[src/rtl/fetch_queue_if.sv]
// ---------------------------------------------------------------------------
// fetch_queue_if
// Groups the fetch-side and decode-side handshake signals of the fetch queue.
//
// Fetch side : imem_addr_F, instr_F, valid_F (producer -> queue), ready_F
//              (queue -> producer).
// Decode side: pc_D, instr_D, valid_D (queue -> consumer), ready_D
//              (consumer -> queue), flush_D (taken branch, discards the queue).
// Status     : count_Q, number of valid entries held.
//
// The master modport is the environment around the queue (fetch + decode);
// the slave modport is the queue itself.
// ---------------------------------------------------------------------------
interface fetch_queue_if #(
   parameter int CW = 3
);

   logic [63:0]   imem_addr_F;
   logic [31:0]   instr_F;
   logic          valid_F;
   logic          ready_F;
   logic          flush_D;
   logic [63:0]   pc_D;
   logic [31:0]   instr_D;
   logic          valid_D;
   logic          ready_D;
   logic [CW-1:0] count_Q;

   modport master (
      output imem_addr_F, instr_F, valid_F, flush_D, ready_D,
      input  ready_F, pc_D, instr_D, valid_D, count_Q
   );

   modport slave (
      input  imem_addr_F, instr_F, valid_F, flush_D, ready_D,
      output ready_F, pc_D, instr_D, valid_D, count_Q
   );

endinterface

[src/rtl/fetch_queue.sv]
// ---------------------------------------------------------------------------
// fetch_queue
// Small first-word-fall-through FIFO between instruction fetch and decode.
// Each entry is a {PC, instruction} pair. A taken branch (flush_D) throws
// away everything queued at the next rising edge.
//
// Parameters
//   DEPTH : number of entries, power of two in 2..16
//   CW    : width of count_Q, log2(DEPTH)+1
//
// Ports
//   clk   : single clock, all state updates on the rising edge
//   reset : asynchronous, active-high; empties the queue immediately
//   bus   : fetch_queue_if.slave carrying the fetch/decode handshakes
//
// Behaviour summary
//   - push when valid_F & ready_F & !flush_D, pop when valid_D & ready_D &
//     !flush_D
//   - ready_F only looks at the occupancy, never at ready_D, so a full queue
//     refuses a push even in a cycle where decode is popping
//   - the head entry drives pc_D/instr_D combinationally; both read as zero
//     whenever the queue is empty, so stale storage is never visible
// ---------------------------------------------------------------------------
module fetch_queue #(
   parameter int DEPTH = 4,
   parameter int CW    = 3
) (
   input  logic         clk,
   input  logic         reset,
   fetch_queue_if.slave bus
);

   localparam int AW = $clog2(DEPTH);

   logic [63:0]   pc_mem    [DEPTH];
   logic [31:0]   instr_mem [DEPTH];
   logic [AW-1:0] wr_ptr;
   logic [AW-1:0] rd_ptr;
   logic [CW-1:0] count;
   logic          has_room;
   logic          not_empty;
   logic          push;
   logic          pop;
   logic [63:0]   head_pc;
   logic [31:0]   head_instr;

   // Occupancy flags come straight from the entry counter. A flush in the
   // current cycle does not change them: the pre-flush state stays visible
   // until the edge that performs the flush.
   assign has_room  = (count < CW'(DEPTH));
   assign not_empty = (count != '0);

   // A flush overrides both transfer directions for the cycle it is raised.
   assign push = bus.valid_F && has_room  && !bus.flush_D;
   assign pop  = bus.ready_D && not_empty && !bus.flush_D;

   // Pointer and counter state. Reset and flush both realign the pointers
   // to slot 0 so the queue always restarts from a known position. The
   // pointers are exactly log2(DEPTH) bits wide so incrementing them wraps
   // modulo DEPTH with no extra logic.
   always_ff @(posedge clk or posedge reset) begin
      if (reset) begin
         wr_ptr <= '0;
         rd_ptr <= '0;
         count  <= '0;
      end else if (bus.flush_D) begin
         wr_ptr <= '0;
         rd_ptr <= '0;
         count  <= '0;
      end else begin
         if (push) begin
            wr_ptr <= wr_ptr + AW'(1);
         end
         if (pop) begin
            rd_ptr <= rd_ptr + AW'(1);
         end
         unique case ({push, pop})
            2'b10:   count <= count + CW'(1);
            2'b01:   count <= count - CW'(1);
            default: count <= count;
         endcase
      end
   end

   // Entry storage. It is deliberately not reset or cleared on flush: an
   // entry only becomes observable once the counter says it is valid, and
   // by then it has been written by a push.
   always_ff @(posedge clk) begin
      if (push) begin
         pc_mem[wr_ptr]    <= bus.imem_addr_F;
         instr_mem[wr_ptr] <= bus.instr_F;
      end
   end

   // Head-of-queue read. There is no bypass from the fetch inputs, so a
   // freshly pushed entry only shows up after the edge that stored it.
   // Outputs are forced to zero when empty to hide stale storage.
   always_comb begin
      head_pc    = 64'd0;
      head_instr = 32'd0;
      if (not_empty) begin
         head_pc    = pc_mem[rd_ptr];
         head_instr = instr_mem[rd_ptr];
      end
   end

   assign bus.ready_F = has_room;
   assign bus.valid_D = not_empty;
   assign bus.pc_D    = head_pc;
   assign bus.instr_D = head_instr;
   assign bus.count_Q = count;

endmodule

[src/flat_wrapper.sv]
// flat-port wrapper written by rule: the top's interface ports become plain ports
module fetch_queue_flat 
#(
   parameter int DEPTH = 4,
   parameter int CW    = 3
)
  (clk, reset, bus_imem_addr_F, bus_instr_F, bus_valid_F, bus_flush_D, bus_ready_D, bus_ready_F, bus_pc_D, bus_instr_D, bus_valid_D, bus_count_Q);
  fetch_queue_if #(.CW(CW)) bus_i ();
  input  logic clk;
  input  logic reset;
  input wire logic [$bits(bus_i.imem_addr_F)-1:0] bus_imem_addr_F;
  input wire logic [$bits(bus_i.instr_F)-1:0] bus_instr_F;
  input wire logic [$bits(bus_i.valid_F)-1:0] bus_valid_F;
  input wire logic [$bits(bus_i.flush_D)-1:0] bus_flush_D;
  input wire logic [$bits(bus_i.ready_D)-1:0] bus_ready_D;
  output wire logic [$bits(bus_i.ready_F)-1:0] bus_ready_F;
  output wire logic [$bits(bus_i.pc_D)-1:0] bus_pc_D;
  output wire logic [$bits(bus_i.instr_D)-1:0] bus_instr_D;
  output wire logic [$bits(bus_i.valid_D)-1:0] bus_valid_D;
  output wire logic [$bits(bus_i.count_Q)-1:0] bus_count_Q;
  assign bus_i.imem_addr_F = bus_imem_addr_F;
  assign bus_i.instr_F = bus_instr_F;
  assign bus_i.valid_F = bus_valid_F;
  assign bus_i.flush_D = bus_flush_D;
  assign bus_i.ready_D = bus_ready_D;
  assign bus_ready_F = bus_i.ready_F;
  assign bus_pc_D = bus_i.pc_D;
  assign bus_instr_D = bus_i.instr_D;
  assign bus_valid_D = bus_i.valid_D;
  assign bus_count_Q = bus_i.count_Q;
  fetch_queue #(.DEPTH(DEPTH), .CW(CW)) u_core (.clk(clk), .reset(reset), .bus(bus_i));
endmodule
[config.mk]
export PLATFORM = asap7
export DESIGN_NAME = fetch_queue_flat
export DESIGN_NICKNAME = d
export VERILOG_FILES = /design/src/rtl/fetch_queue_if.sv /design/src/rtl/fetch_queue.sv /design/src/flat_wrapper.sv
export SDC_FILE = /design/constraint.sdc
export NUM_CORES = 1
export LEC_CHECK = 0
export ABC_AREA = 1
export BUFFER_PORTS_ARGS = -buffer_cell BUFx4_ASAP7_75t_R
export CAP_MARGIN = 40
export CORE_MARGIN = 0.5
export CORE_UTILIZATION = 60
export CORNER = WC
export CTS_CLUSTER_DIAMETER = 20
export DETAILED_ROUTE_END_ITERATION = 8
export PLACE_DENSITY = 0.85
export REMOVE_ABC_BUFFERS = 1
export SYNTH_ARGS = -nofsm -noshare
export SYNTH_HDL_FRONTEND = slang
export SYNTH_SLANG_ARGS = --single-unit
[constraint.sdc]
# times in ps, capacitances in fF
create_clock -name clk -period 940 [get_ports clk]
set_input_delay 47 -clock clk [delete_from_list [all_inputs] [get_ports clk]]
set_output_delay 47 -clock clk [all_outputs]
set_load 0.5 [all_outputs]
Word level (Yosys, flattened, before mapping). Memories as Yosys holds them, arrays and structs flattened. Cells that the tools add are included.

Add/subtract/negate cells: 4. Order comparisons: 1. Equality and inequality tests: 2. Muxes and demuxes: 10. Reductions and logical operators: 9.

Operators with widths (count): two-way mux 64 bit (1); two-way mux 32 bit (1); two-way mux 2 bit (4); one-hot mux 3 bit (2 select lines) (1); nonzero test 3 bit (2); adder 2 x 1 -> 2 bit (second input constant) (2); logical AND 1 bit (4); nonzero test 2 bit (2); adder 3 x 1 -> 3 bit (second input constant) (1); < comparator 3 bit (second input constant) (1); two-way mux 3 bit (1); subtractor 3 x 1 -> 3 bit (second input constant) (1); equality test 2 x 1 -> 1 bit (second input constant) (1); equality test 2 bit (second input constant) (1); two-way mux 1 bit (2); zero test 1 bit (1).

Bits in registers: 7. RAM bits: 384. Output and inout port bits: 101. Logic and storage cells: 31. Memories: 2.

Memories: u_core.pc_mem (words 4, bits a word 64, rd ports 1, clocked after Yosys merged registers in 0, wr ports 1, line fetch_queue.sv:35) `logic [63:0] pc_mem [DEPTH];`; u_core.instr_mem (words 4, bits a word 32, rd ports 1, clocked after Yosys merged registers in 0, wr ports 1, line fetch_queue.sv:36) `logic [31:0] instr_mem [DEPTH];`.

Longest topological paths before layout. Gate-level depths: netlist of run 1.

Depth after elaboration: 6. Mapped depth: 10.

Worst setup path before layout of run 1. Ideal clock, no wire load.

Kind: reg-to-reg. Start: register u_core.count[0] (netlist: u_core.bus.count_Q[0]). End: register u_core.count[2] (netlist: u_core.bus.count_Q[2]). Data arrival time: 418.8 ps. Data required time: 901.5 ps. Setup slack: 482.6 ps. Cell stages (with the launch flop): 11. Path buffers: 0. Clock period less this slack: 457.4 ps. Path through: DFFASRHQNx1 NAND2x1 INVx1 AOI21x1 AND2x2 INVx1 FAx1 INVx1 OAI21x1 NAND2x1 OAI21x1.

Word-level cells in the longest chain between the ends: 6. Elaborated cells on any way between the ends: 13.

RTL lines: from (decl) (line fetch_queue.sv:39) `logic [CW-1:0] count;`; from (signal assigned) (line fetch_queue.sv:78) `2'b10: count <= count + CW'(1);`; from (signal assigned) (line fetch_queue.sv:79) `2'b01: count <= count - CW'(1);`; from (signal assigned) (line fetch_queue.sv:80) `default: count <= count;`; < comparator 3 bit / nonzero test 3 bit (equally long branches) (line fetch_queue.sv:50, fetch_queue.sv:51); logical AND 1 bit, on equally long branches (2 in a row) (line fetch_queue.sv:54, fetch_queue.sv:55); equality test 2 x 1 -> 1 bit / equality test 2 bit (equally long branches) (line fetch_queue.sv:77) `unique case ({push, pop})`; one-hot mux 3 bit (2 select lines) (line fetch_queue.sv:77); two-way mux 3 bit (line fetch_queue.sv:66) `end else if (bus.flush_D) begin`.

Parallel ways exist; a longest one is shown, timed or not. A chain may end at the register's enable or synchronous reset.

Final worst setup path of run 1.
Start: register u_core.rd_ptr[0]. End: output port bus_pc_D[8].

Word-level cells in the longest chain between the ends: 2.

RTL lines: from (decl) (line fetch_queue.sv:38) `logic [AW-1:0] rd_ptr;`; from (signal assigned) (line fetch_queue.sv:75) `rd_ptr <= rd_ptr + AW'(1);`; memory (4 x 64 bit); two-way mux 64 bit (line fetch_queue.sv:101) `if (not_empty) begin`; to (decl) (line flat_wrapper.sv:17) `output wire logic [$bits(bus_i.pc_D)-1:0] bus_pc_D;`.

No other way between the ends.

==> results of run 1 <==
==> metrics by stage <==
stage | utilization [%] | power (mW) | instances
after global placement | 63.2 | 1.74 | 2075
after global routing | 73.1 | 2.19 | 2556
final | 73.1 | 2.12 | 2556
after floorplan | - | 1.67 | 1701
after detailed placement | 63.2 | 1.75 | 2075
after CTS | 73.1 | 2.11 | 2555
==> power by group <==
part	total [mW]	internal, mW	switching (mW)
logic	0.923	0.548	0.374
clock network	0.301	0.169	0.131
registers	0.896	0.758	0.137
==> repair_timing <==
| action | CTS | global route |
|---|---|---|
| endpoints found under the hold margin | 398 | 4 |
| setup buffers | 0 | 0 |
| hold buffers | 396 | 1 |
==> worst max-delay path by stage <==
stage,start,end,slack (ps)
2_1_floorplan,u_core.rd_ptr[0],bus_instr_D[31],-1103
6_report,u_core.rd_ptr[0],bus_pc_D[8],150
4_1_cts,u_core.rd_ptr[0],bus_pc_D[8],155
3_5_place_dp,u_core.rd_ptr[0],bus_pc_D[8],321
3_3_place_gp,u_core.rd_ptr[0],bus_pc_D[8],317
5_1_grt,u_core.rd_ptr[0],bus_pc_D[19],120
==> cells in the mapped netlist, drive strengths merged <==
cell type	count
AND4	1
NAND2	6
BUF	160
DFFHQN	384
NOR2	390
OR3	2
AOI21	99
OAI21	6
FA	1
AND2	2
AND3	8
DFFASRHQN	7
AO21	772
INV	16
TIEHI	1
==> cells by family (layout without fill, tap and decap cells) <==
family / after synthesis / after routing / synth area share, %
and+or+nand+nor: 409 / 409 / 14.5
DFF: 391 / 391 / 46.3
other: 1 / 7 / 0.0177
buffers and inverters: 176 / 721 / 6.77
AOI/OAI and AO/OA: 877 / 877 / 32.3
adders and majority gates: 1 / 1 / 0.0825
==> sequential cells by signal (all words and copies together), names as in the netlist <==
register            flops
u_core.bus.count_Q      3
u_core.rd_ptr           2
u_core.instr_mem      128
u_core.pc_mem         256
u_core.wr_ptr           2
==> worst max-delay path, stage by stage, from the launching register on <==
cell and delay (ps):
DFFASRHQNx1 168, INVx4 149, BUFx6f 112, AO21x1 44, AO21x1 27, AOI21x1 19, BUFx4 55
==> per-layer routing <==
metal	track usage [%]	wire length (um)
M2	31.3	1830
M3	29.1	2610
M4	2.49	505
M5	2.95	131
M6	0	0
M7	0	0
==> final cells by class <==
cell class | instances | share of cell area [%]
sequential | 391 | 38.3
timing repair buffer | 621 | 17.4
tap | 150 | 1.46
clock buffer | 84 | 3.81
tie | 7 | 0.102
inverter | 16 | 0.272
multi-input combinational | 1287 | 38.7
==> reports/metrics.csv, run 1 <==
stage,metric,value,unit
hold_path,Hold Path Class,in2reg,
logic_synthesis,Post-Synthesis Cells,1855,
sta,Hold WS,14.0,ps
worst_setup_path,R2R depth,7,
sta,min Tclk post-route,790,ps
pwr,PD cells,7080,nW/um^2
finish,share of layout cells above drive strength 1,29.8,%
drt,residual DRC count,0,
floorplan,Die Span Y,21.3,um
grt,first-pass GRT wire length,8.34,mm
place,HPWL after DPL,2.74,mm
clock_network,CTS tree,done,
sta,Slew headroom,9.44,%
clock_network,post-CTS sizing,0,
run,number of max-cap violations,0,
floorplan,I/O Pins,202,
place,RD Place Congestion,0.533,
logic_synthesis,Yosys warnings,1,
sta,slew of the pin with the lowest slew margin,290,ps
place,port bufs,201,
floorplan,die area,454,sq um
sta,Final Max Slew Viols,0,
finish,Seq. cell area,115,sq um
finish,# fillers,1844,
floorplan,Die X,21.3,um
hold_path,Worst Hold Endpoint,u_core.wr_ptr[1],
worst_setup_path,critical path type,reg2out,
clock_network,Clock Tree Buf Depth,3,
worst_setup_path,crit path max fanout,78,
finish,"most common cell after layout, fill and taps aside",AO21x1,
logic_synthesis,sequential area share after synthesis,46.3,%
clock_network,Clock Latency Late Sink,150,ps
sta,unrepaired setup endpoints after global routing,no,
sta,Final WS setup,150,ps
logic_synthesis,Netlist cell types,23,
run_status,status,completed,
clock_network,Root Buffer,BUFx4,
drt,DRT iter0 DRCs,363,
pwr,Peak supply drop,2.81,mV
clock_network,Clock H-tree levels,2,
floorplan,starting density of the core,60.3,%
worst_setup_path,CP required,893,ps
finish,most frequent cells in the layout,"AO21x1 (767), BUFx2 (422), NOR2x1 (389)",
floorplan,core footprint,410,sq um
sta,Fin Setup TNS,0,ps
drt,final WL,5.08,mm
logic_synthesis,Avg Inst Size Synth,0.133,sq um
logic_synthesis,cell taking the most area after synthesis,DFFHQNx1,
sta,final setup vio count,0,
worst_setup_path,reg-to-reg critical path endpoint,u_core.pc_mem[2][38],
drt,ANT nets after route,0,
drt,vias per cell,7.25,
finish,Finished Cell Area,300,sq um
grt,largest net degree at the start of global routing,98,
worst_setup_path,Worst Setup End Kind,output port,
logic_synthesis,Synth top area share,45.3,%
grt,vias in the first global route,17900,
pwr,Leak,3580,nW
worst_setup_path,crit path DAT,743,ps
worst_setup_path,flop2flop setup slack,321,ps
grt,grt ovf,0,
finish,diode count,0,
sta,"Hold Vio Cnt, Final",0,
clock_network,CTS sink count,391,
drt,via count,18500,
drt,WL/cell,1.99,um
place,placed cell areas,259,sq um
place,Place WS,321,ps
grt,gr usage total,13.6,%
drt,first drt pass iteration count,4,
clock_network,"Reg clk slew, reported paths",24,ps
clock_network,CTS Buf Count,47,
hold_path,WHS Path Cells,5,
sta,Final Skew,12.6,ps
worst_setup_path,CP startpoint kind,flop,
sta,fmax,1.27,GHz
finish,final net count,2473,
logic_synthesis,"Cell Area, Synth",247,sq um
logic_synthesis,Area contributors post-synth,"DFFHQNx1 (45%), AO21x1 (27%), NOR2x1 (14%)",
finish,Synth-to-Final Area Change,21.1,%
logic_synthesis,"FF+latch count, synth",391,
hold_path,hold path startpoint,bus_valid_F,
floorplan,Row Count,75,
finish,multi-input logic area,116,sq um
worst_setup_path,worst reg2reg path startpoint,u_core.bus.count_Q[2],
sta,fin crit share,84.0,%
(Power assumes the default switching activity.)
==> run 2, diff against run 1 <==
Settings changed: ABC_AREA 1 to 0, PLACE_DENSITY 0.85 to 0.84.
Clock period 940 ps to 806 ps, I/O delays scaled along.
==> reports/metrics.csv, run 2 <==
stage,metric,value,unit,change
worst_setup_path,critical-path cell list,BUFx6f -> NAND2x1 -> OA211x2 -> OA21x2 -> BUFx4,,was INVx4 -> BUFx6f -> AO21x1 -> AO21x1 -> AOI21x1 -> BUFx4
run_status,status,finished with violations,,was completed
worst_setup_path,CP required,766,ps,was 893 ps
logic_synthesis,Area contributors post-synth,"DFFHQNx1 (42%), AO21x1 (11%), NOR2x1 (9.6%)",,"was DFFHQNx1 (45%), AO21x1 (27%), NOR2x1 (14%)"
sta,unrepaired setup endpoints after global routing,no,,unchanged
finish,most frequent cells in the layout,"BUFx2 (435), DFFHQNx1 (384), AO21x1 (344)",,"was AO21x1 (767), BUFx2 (422), NOR2x1 (389)"
floorplan,Die Span Y,22.0,um,was 21.3 um
place,placed cell areas,275,sq um,was 259 sq um
place,placed cell count,2282,,was 2075
sta,slew of the pin with the lowest slew margin,332,ps,was 290 ps
clock_network,Clock Tree Buf Depth,3,,unchanged
finish,share of layout cells above drive strength 1,44.7,%,was 29.8%
grt,grt ovf,0,,unchanged
pwr,"Power, Total",2.13,mW,was 2.12 mW
sta,min Tclk post-route,723,ps,
logic_synthesis,top post-synthesis cells by count,"DFFHQNx1 (384), AO21x1 (344), NOR2x1 (289), INVx1 (202), NAND2x1 (195)",,"was AO21x1 (767), NOR2x1 (389), DFFHQNx1 (384), AOI21x1 (99), BUFx2 (74)"
sta,fmax,1.38,GHz,
clock_network,CTS tree,done,,unchanged
finish,final net count,2682,,was 2473
sta,Fin Setup TNS,0,ps,unchanged
worst_setup_path,CP Buf/Inv Count,2,,was 3
floorplan,Row Count,77,,was 75
sta,Final Max Slew Viols,20,,was 0
logic_synthesis,Post-Synthesis Cells,2041,,was 1855
worst_setup_path,R2R depth,6,,was 7
run,number of max-cap violations,0,,unchanged
drt,first drt pass iteration count,4,,unchanged
clock_network,CTS sink count,391,,unchanged
logic_synthesis,fraction of registers with async set/reset,1.79,%,unchanged
sta,Final WS setup,83.2,ps,was 150 ps
place,HPWL after DPL,3.05,mm,was 2.74 mm
grt,vias in the first global route,18400,,was 17900
finish,max reg flops,256,,unchanged
finish,Finished Cell Area,316,sq um,was 300 sq um
hold_path,Worst Hold Endpoint,u_core.instr_mem[2][31],,was u_core.wr_ptr[1]
logic_synthesis,sequential area share after synthesis,43.4,%,was 46.3%
pwr,Peak supply drop,3.07,mV,was 2.81 mV
drt,final WL,5.27,mm,was 5.08 mm
logic_synthesis,ys flop type,DFFHQNx1,,unchanged
hold_path,WHS Path Cells,5,,unchanged
worst_setup_path,crit path max fanout,96,,was 78
clock_network,"Reg clk slew, reported paths",23,ps,was 24 ps
worst_setup_path,slowest cell delay on critical path,162,ps,was 168 ps
drt,ANT nets after route,0,,unchanged
grt,first-pass GRT wire length,8.54,mm,was 8.34 mm
drt,WL/cell,1.91,um,was 1.99 um
worst_setup_path,slowest cell on the critical path,DFFASRHQNx1,,unchanged
sta,fin crit share,89.7,%,
worst_setup_path,"Largest delay share family, worst path",flip-flops,,was buffers and inverters
floorplan,die area,483,sq um,was 454 sq um
sta,Slew headroom,-3.63,%,was 9.44%
logic_synthesis,"Cell Area, Synth",264,sq um,was 247 sq um
logic_synthesis,cell taking the most area after synthesis,DFFHQNx1,,unchanged
worst_setup_path,critical path type,reg2out,,unchanged
finish,post-layout util,72.6,%,was 73.1%
hold_path,Hold Path Class,in2reg,,unchanged
logic_synthesis,Yosys warnings,1,,unchanged
finish,Biggest register,u_core.pc_mem,,unchanged
clock_network,Clock Latency Late Sink,152,ps,was 150 ps
finish,post-route insts no fill,2768,,was 2556
worst_setup_path,crit path DAT,683,ps,was 743 ps
grt,gr usage total,13.2,%,was 13.6%
finish,"most common cell after layout, fill and taps aside",BUFx2,,was AO21x1
drt,via count,19300,,was 18500
clock_network,Clock H-tree levels,2,,unchanged
pwr,Leak,3960,nW,was 3580 nW
clock_network,Root Buffer,BUFx4,,unchanged
sta,Final Skew,12.4,ps,was 12.6 ps
run_status,failing checks,max-slew violations,,
hold_path,hold path startpoint,bus_instr_F[31],,was bus_valid_F
grt,largest net degree at the start of global routing,98,,unchanged
sta,"Hold Vio Cnt, Final",0,,unchanged
finish,Synth-to-Final Area Change,19.4,%,was 21.1%
pwr,PD cells,6740,nW/um^2,was 7080 nW/um^2
clock_network,number of setup buffers added after CTS,0,,unchanged
sta,final setup vio count,0,,unchanged
worst_setup_path,worst reg2reg path startpoint,u_core.bus.count_Q[2],,unchanged
place,RD Place Congestion,0.544,,was 0.533
worst_setup_path,flop2flop setup slack,214,ps,was 321 ps
floorplan,core footprint,434,sq um,was 410 sq um
clock_network,CTS Buf Count,48,,was 47
floorplan,starting density of the core,60.8,%,was 60.3%
logic_synthesis,Synth top area share,42.4,%,was 45.3%
logic_synthesis,Avg Inst Size Synth,0.129,sq um,was 0.133 sq um
logic_synthesis,Netlist cell types,31,,was 23
drt,DRT iter0 DRCs,396,,was 363
drt,vias per cell,6.97,,was 7.25
floorplan,I/O Pins,202,,unchanged
place,Place WS,258,ps,was 321 ps
worst_setup_path,CP startpoint kind,flop,,unchanged
sta,Hold WS,17.6,ps,was 14.0 ps
worst_setup_path,reg-to-reg critical path endpoint,u_core.pc_mem[2][10],,was u_core.pc_mem[2][38]
drt,residual DRC count,0,,unchanged
logic_synthesis,"FF+latch count, synth",391,,unchanged
place,port bufs,201,,unchanged
worst_setup_path,Worst Setup End Kind,output port,,unchanged
logic_synthesis,"count leader, synth",DFFHQNx1,,was AO21x1
finish,diode count,0,,unchanged
floorplan,Die X,22.0,um,was 21.3 um
## run 2: changes by cell type after synthesis, moves of 37 or more
cell,previous run,this run
AND2x2,2,98
AO21x1,767,344
AOI21x1,99,2
BUFx6f,41,4
INVx1,14,202
NAND2x1,5,195
NOR2x1,389,289
OA211x2,0,192
OA21x2,0,100
## run 2: cell type report
cell class                 count  area (sq um)
fill                        1951           119
clock buffer                  81          11.3
tie                            7         0.306
timing repair buffer         643          54.0
inverter                     205          9.07
sequential                   391           115
tap                          154          4.49
multi-input combinational   1284           122
clock inverter                 3         0.219
## run 2: layer usage
layer  track usage, %  vias up  wire (um)  part of all wire (%)
M1                  -     7764          -                     -
M2               30.0    10200       1910                    36
M3               28.5     1114       2710                    51
M4               3.04      175        533                    10
M5               2.30        0        125                   2.4
M6                  0        0          0                     0
M7                  0        -          0                     0
## run 2: what timing repair did
item,4_1_cts,5_1_grt
gates resized for setup,0,0
hold endpoints to repair,398,8
hold buffers,400,2
## run 2: logic make-up (layout without fill, tap and decap cells)
family                   after synthesis  count (layout)  synth area share (%)
XOR/XNOR                               2               2                 0.121
flip-flops                           391             391                  43.4
AND/OR/NAND/NOR                      599             599                  20.2
buffers and inverters                365             932                  10.6
AO/OA/AOI/OAI                        682             682                  25.6
other                                  1               7                0.0166
adder cells (fa/ha/maj)                1               1                0.0772
## run 2: where the power goes
group	switching [mW]	leakage (nW)	internal, mW
clock	0.156	204	0.199
sequential	0.134	1210	0.821
combinational	0.311	2550	0.499
## run 2: worst max-delay path by stage
stage / start / end / slack [ps] / depth (start not counted)
6_report: u_core.rd_ptr[0] / bus_instr_D[28] / 83 / 5
2_1_floorplan: u_core.rd_ptr[0] / bus_instr_D[0] / -1589 / 2
3_5_place_dp: u_core.bus.count_Q[2] / u_core.pc_mem[2][62] / 258 / 4
5_1_grt: u_core.rd_ptr[0] / bus_instr_D[28] / 79 / 5
3_3_place_gp: u_core.bus.count_Q[2] / u_core.pc_mem[2][3] / 266 / 5
4_1_cts: u_core.rd_ptr[0] / bus_instr_D[25] / 115 / 6
## run 2: worst register-to-register path, stage by stage, from the launching register on
cell and delay (ps):
DFFASRHQNx1 169, AND5x2 167, BUFx6f 85, BUFx6f 68
NOR2x1 27, AO21x1 36, BUFx2 29
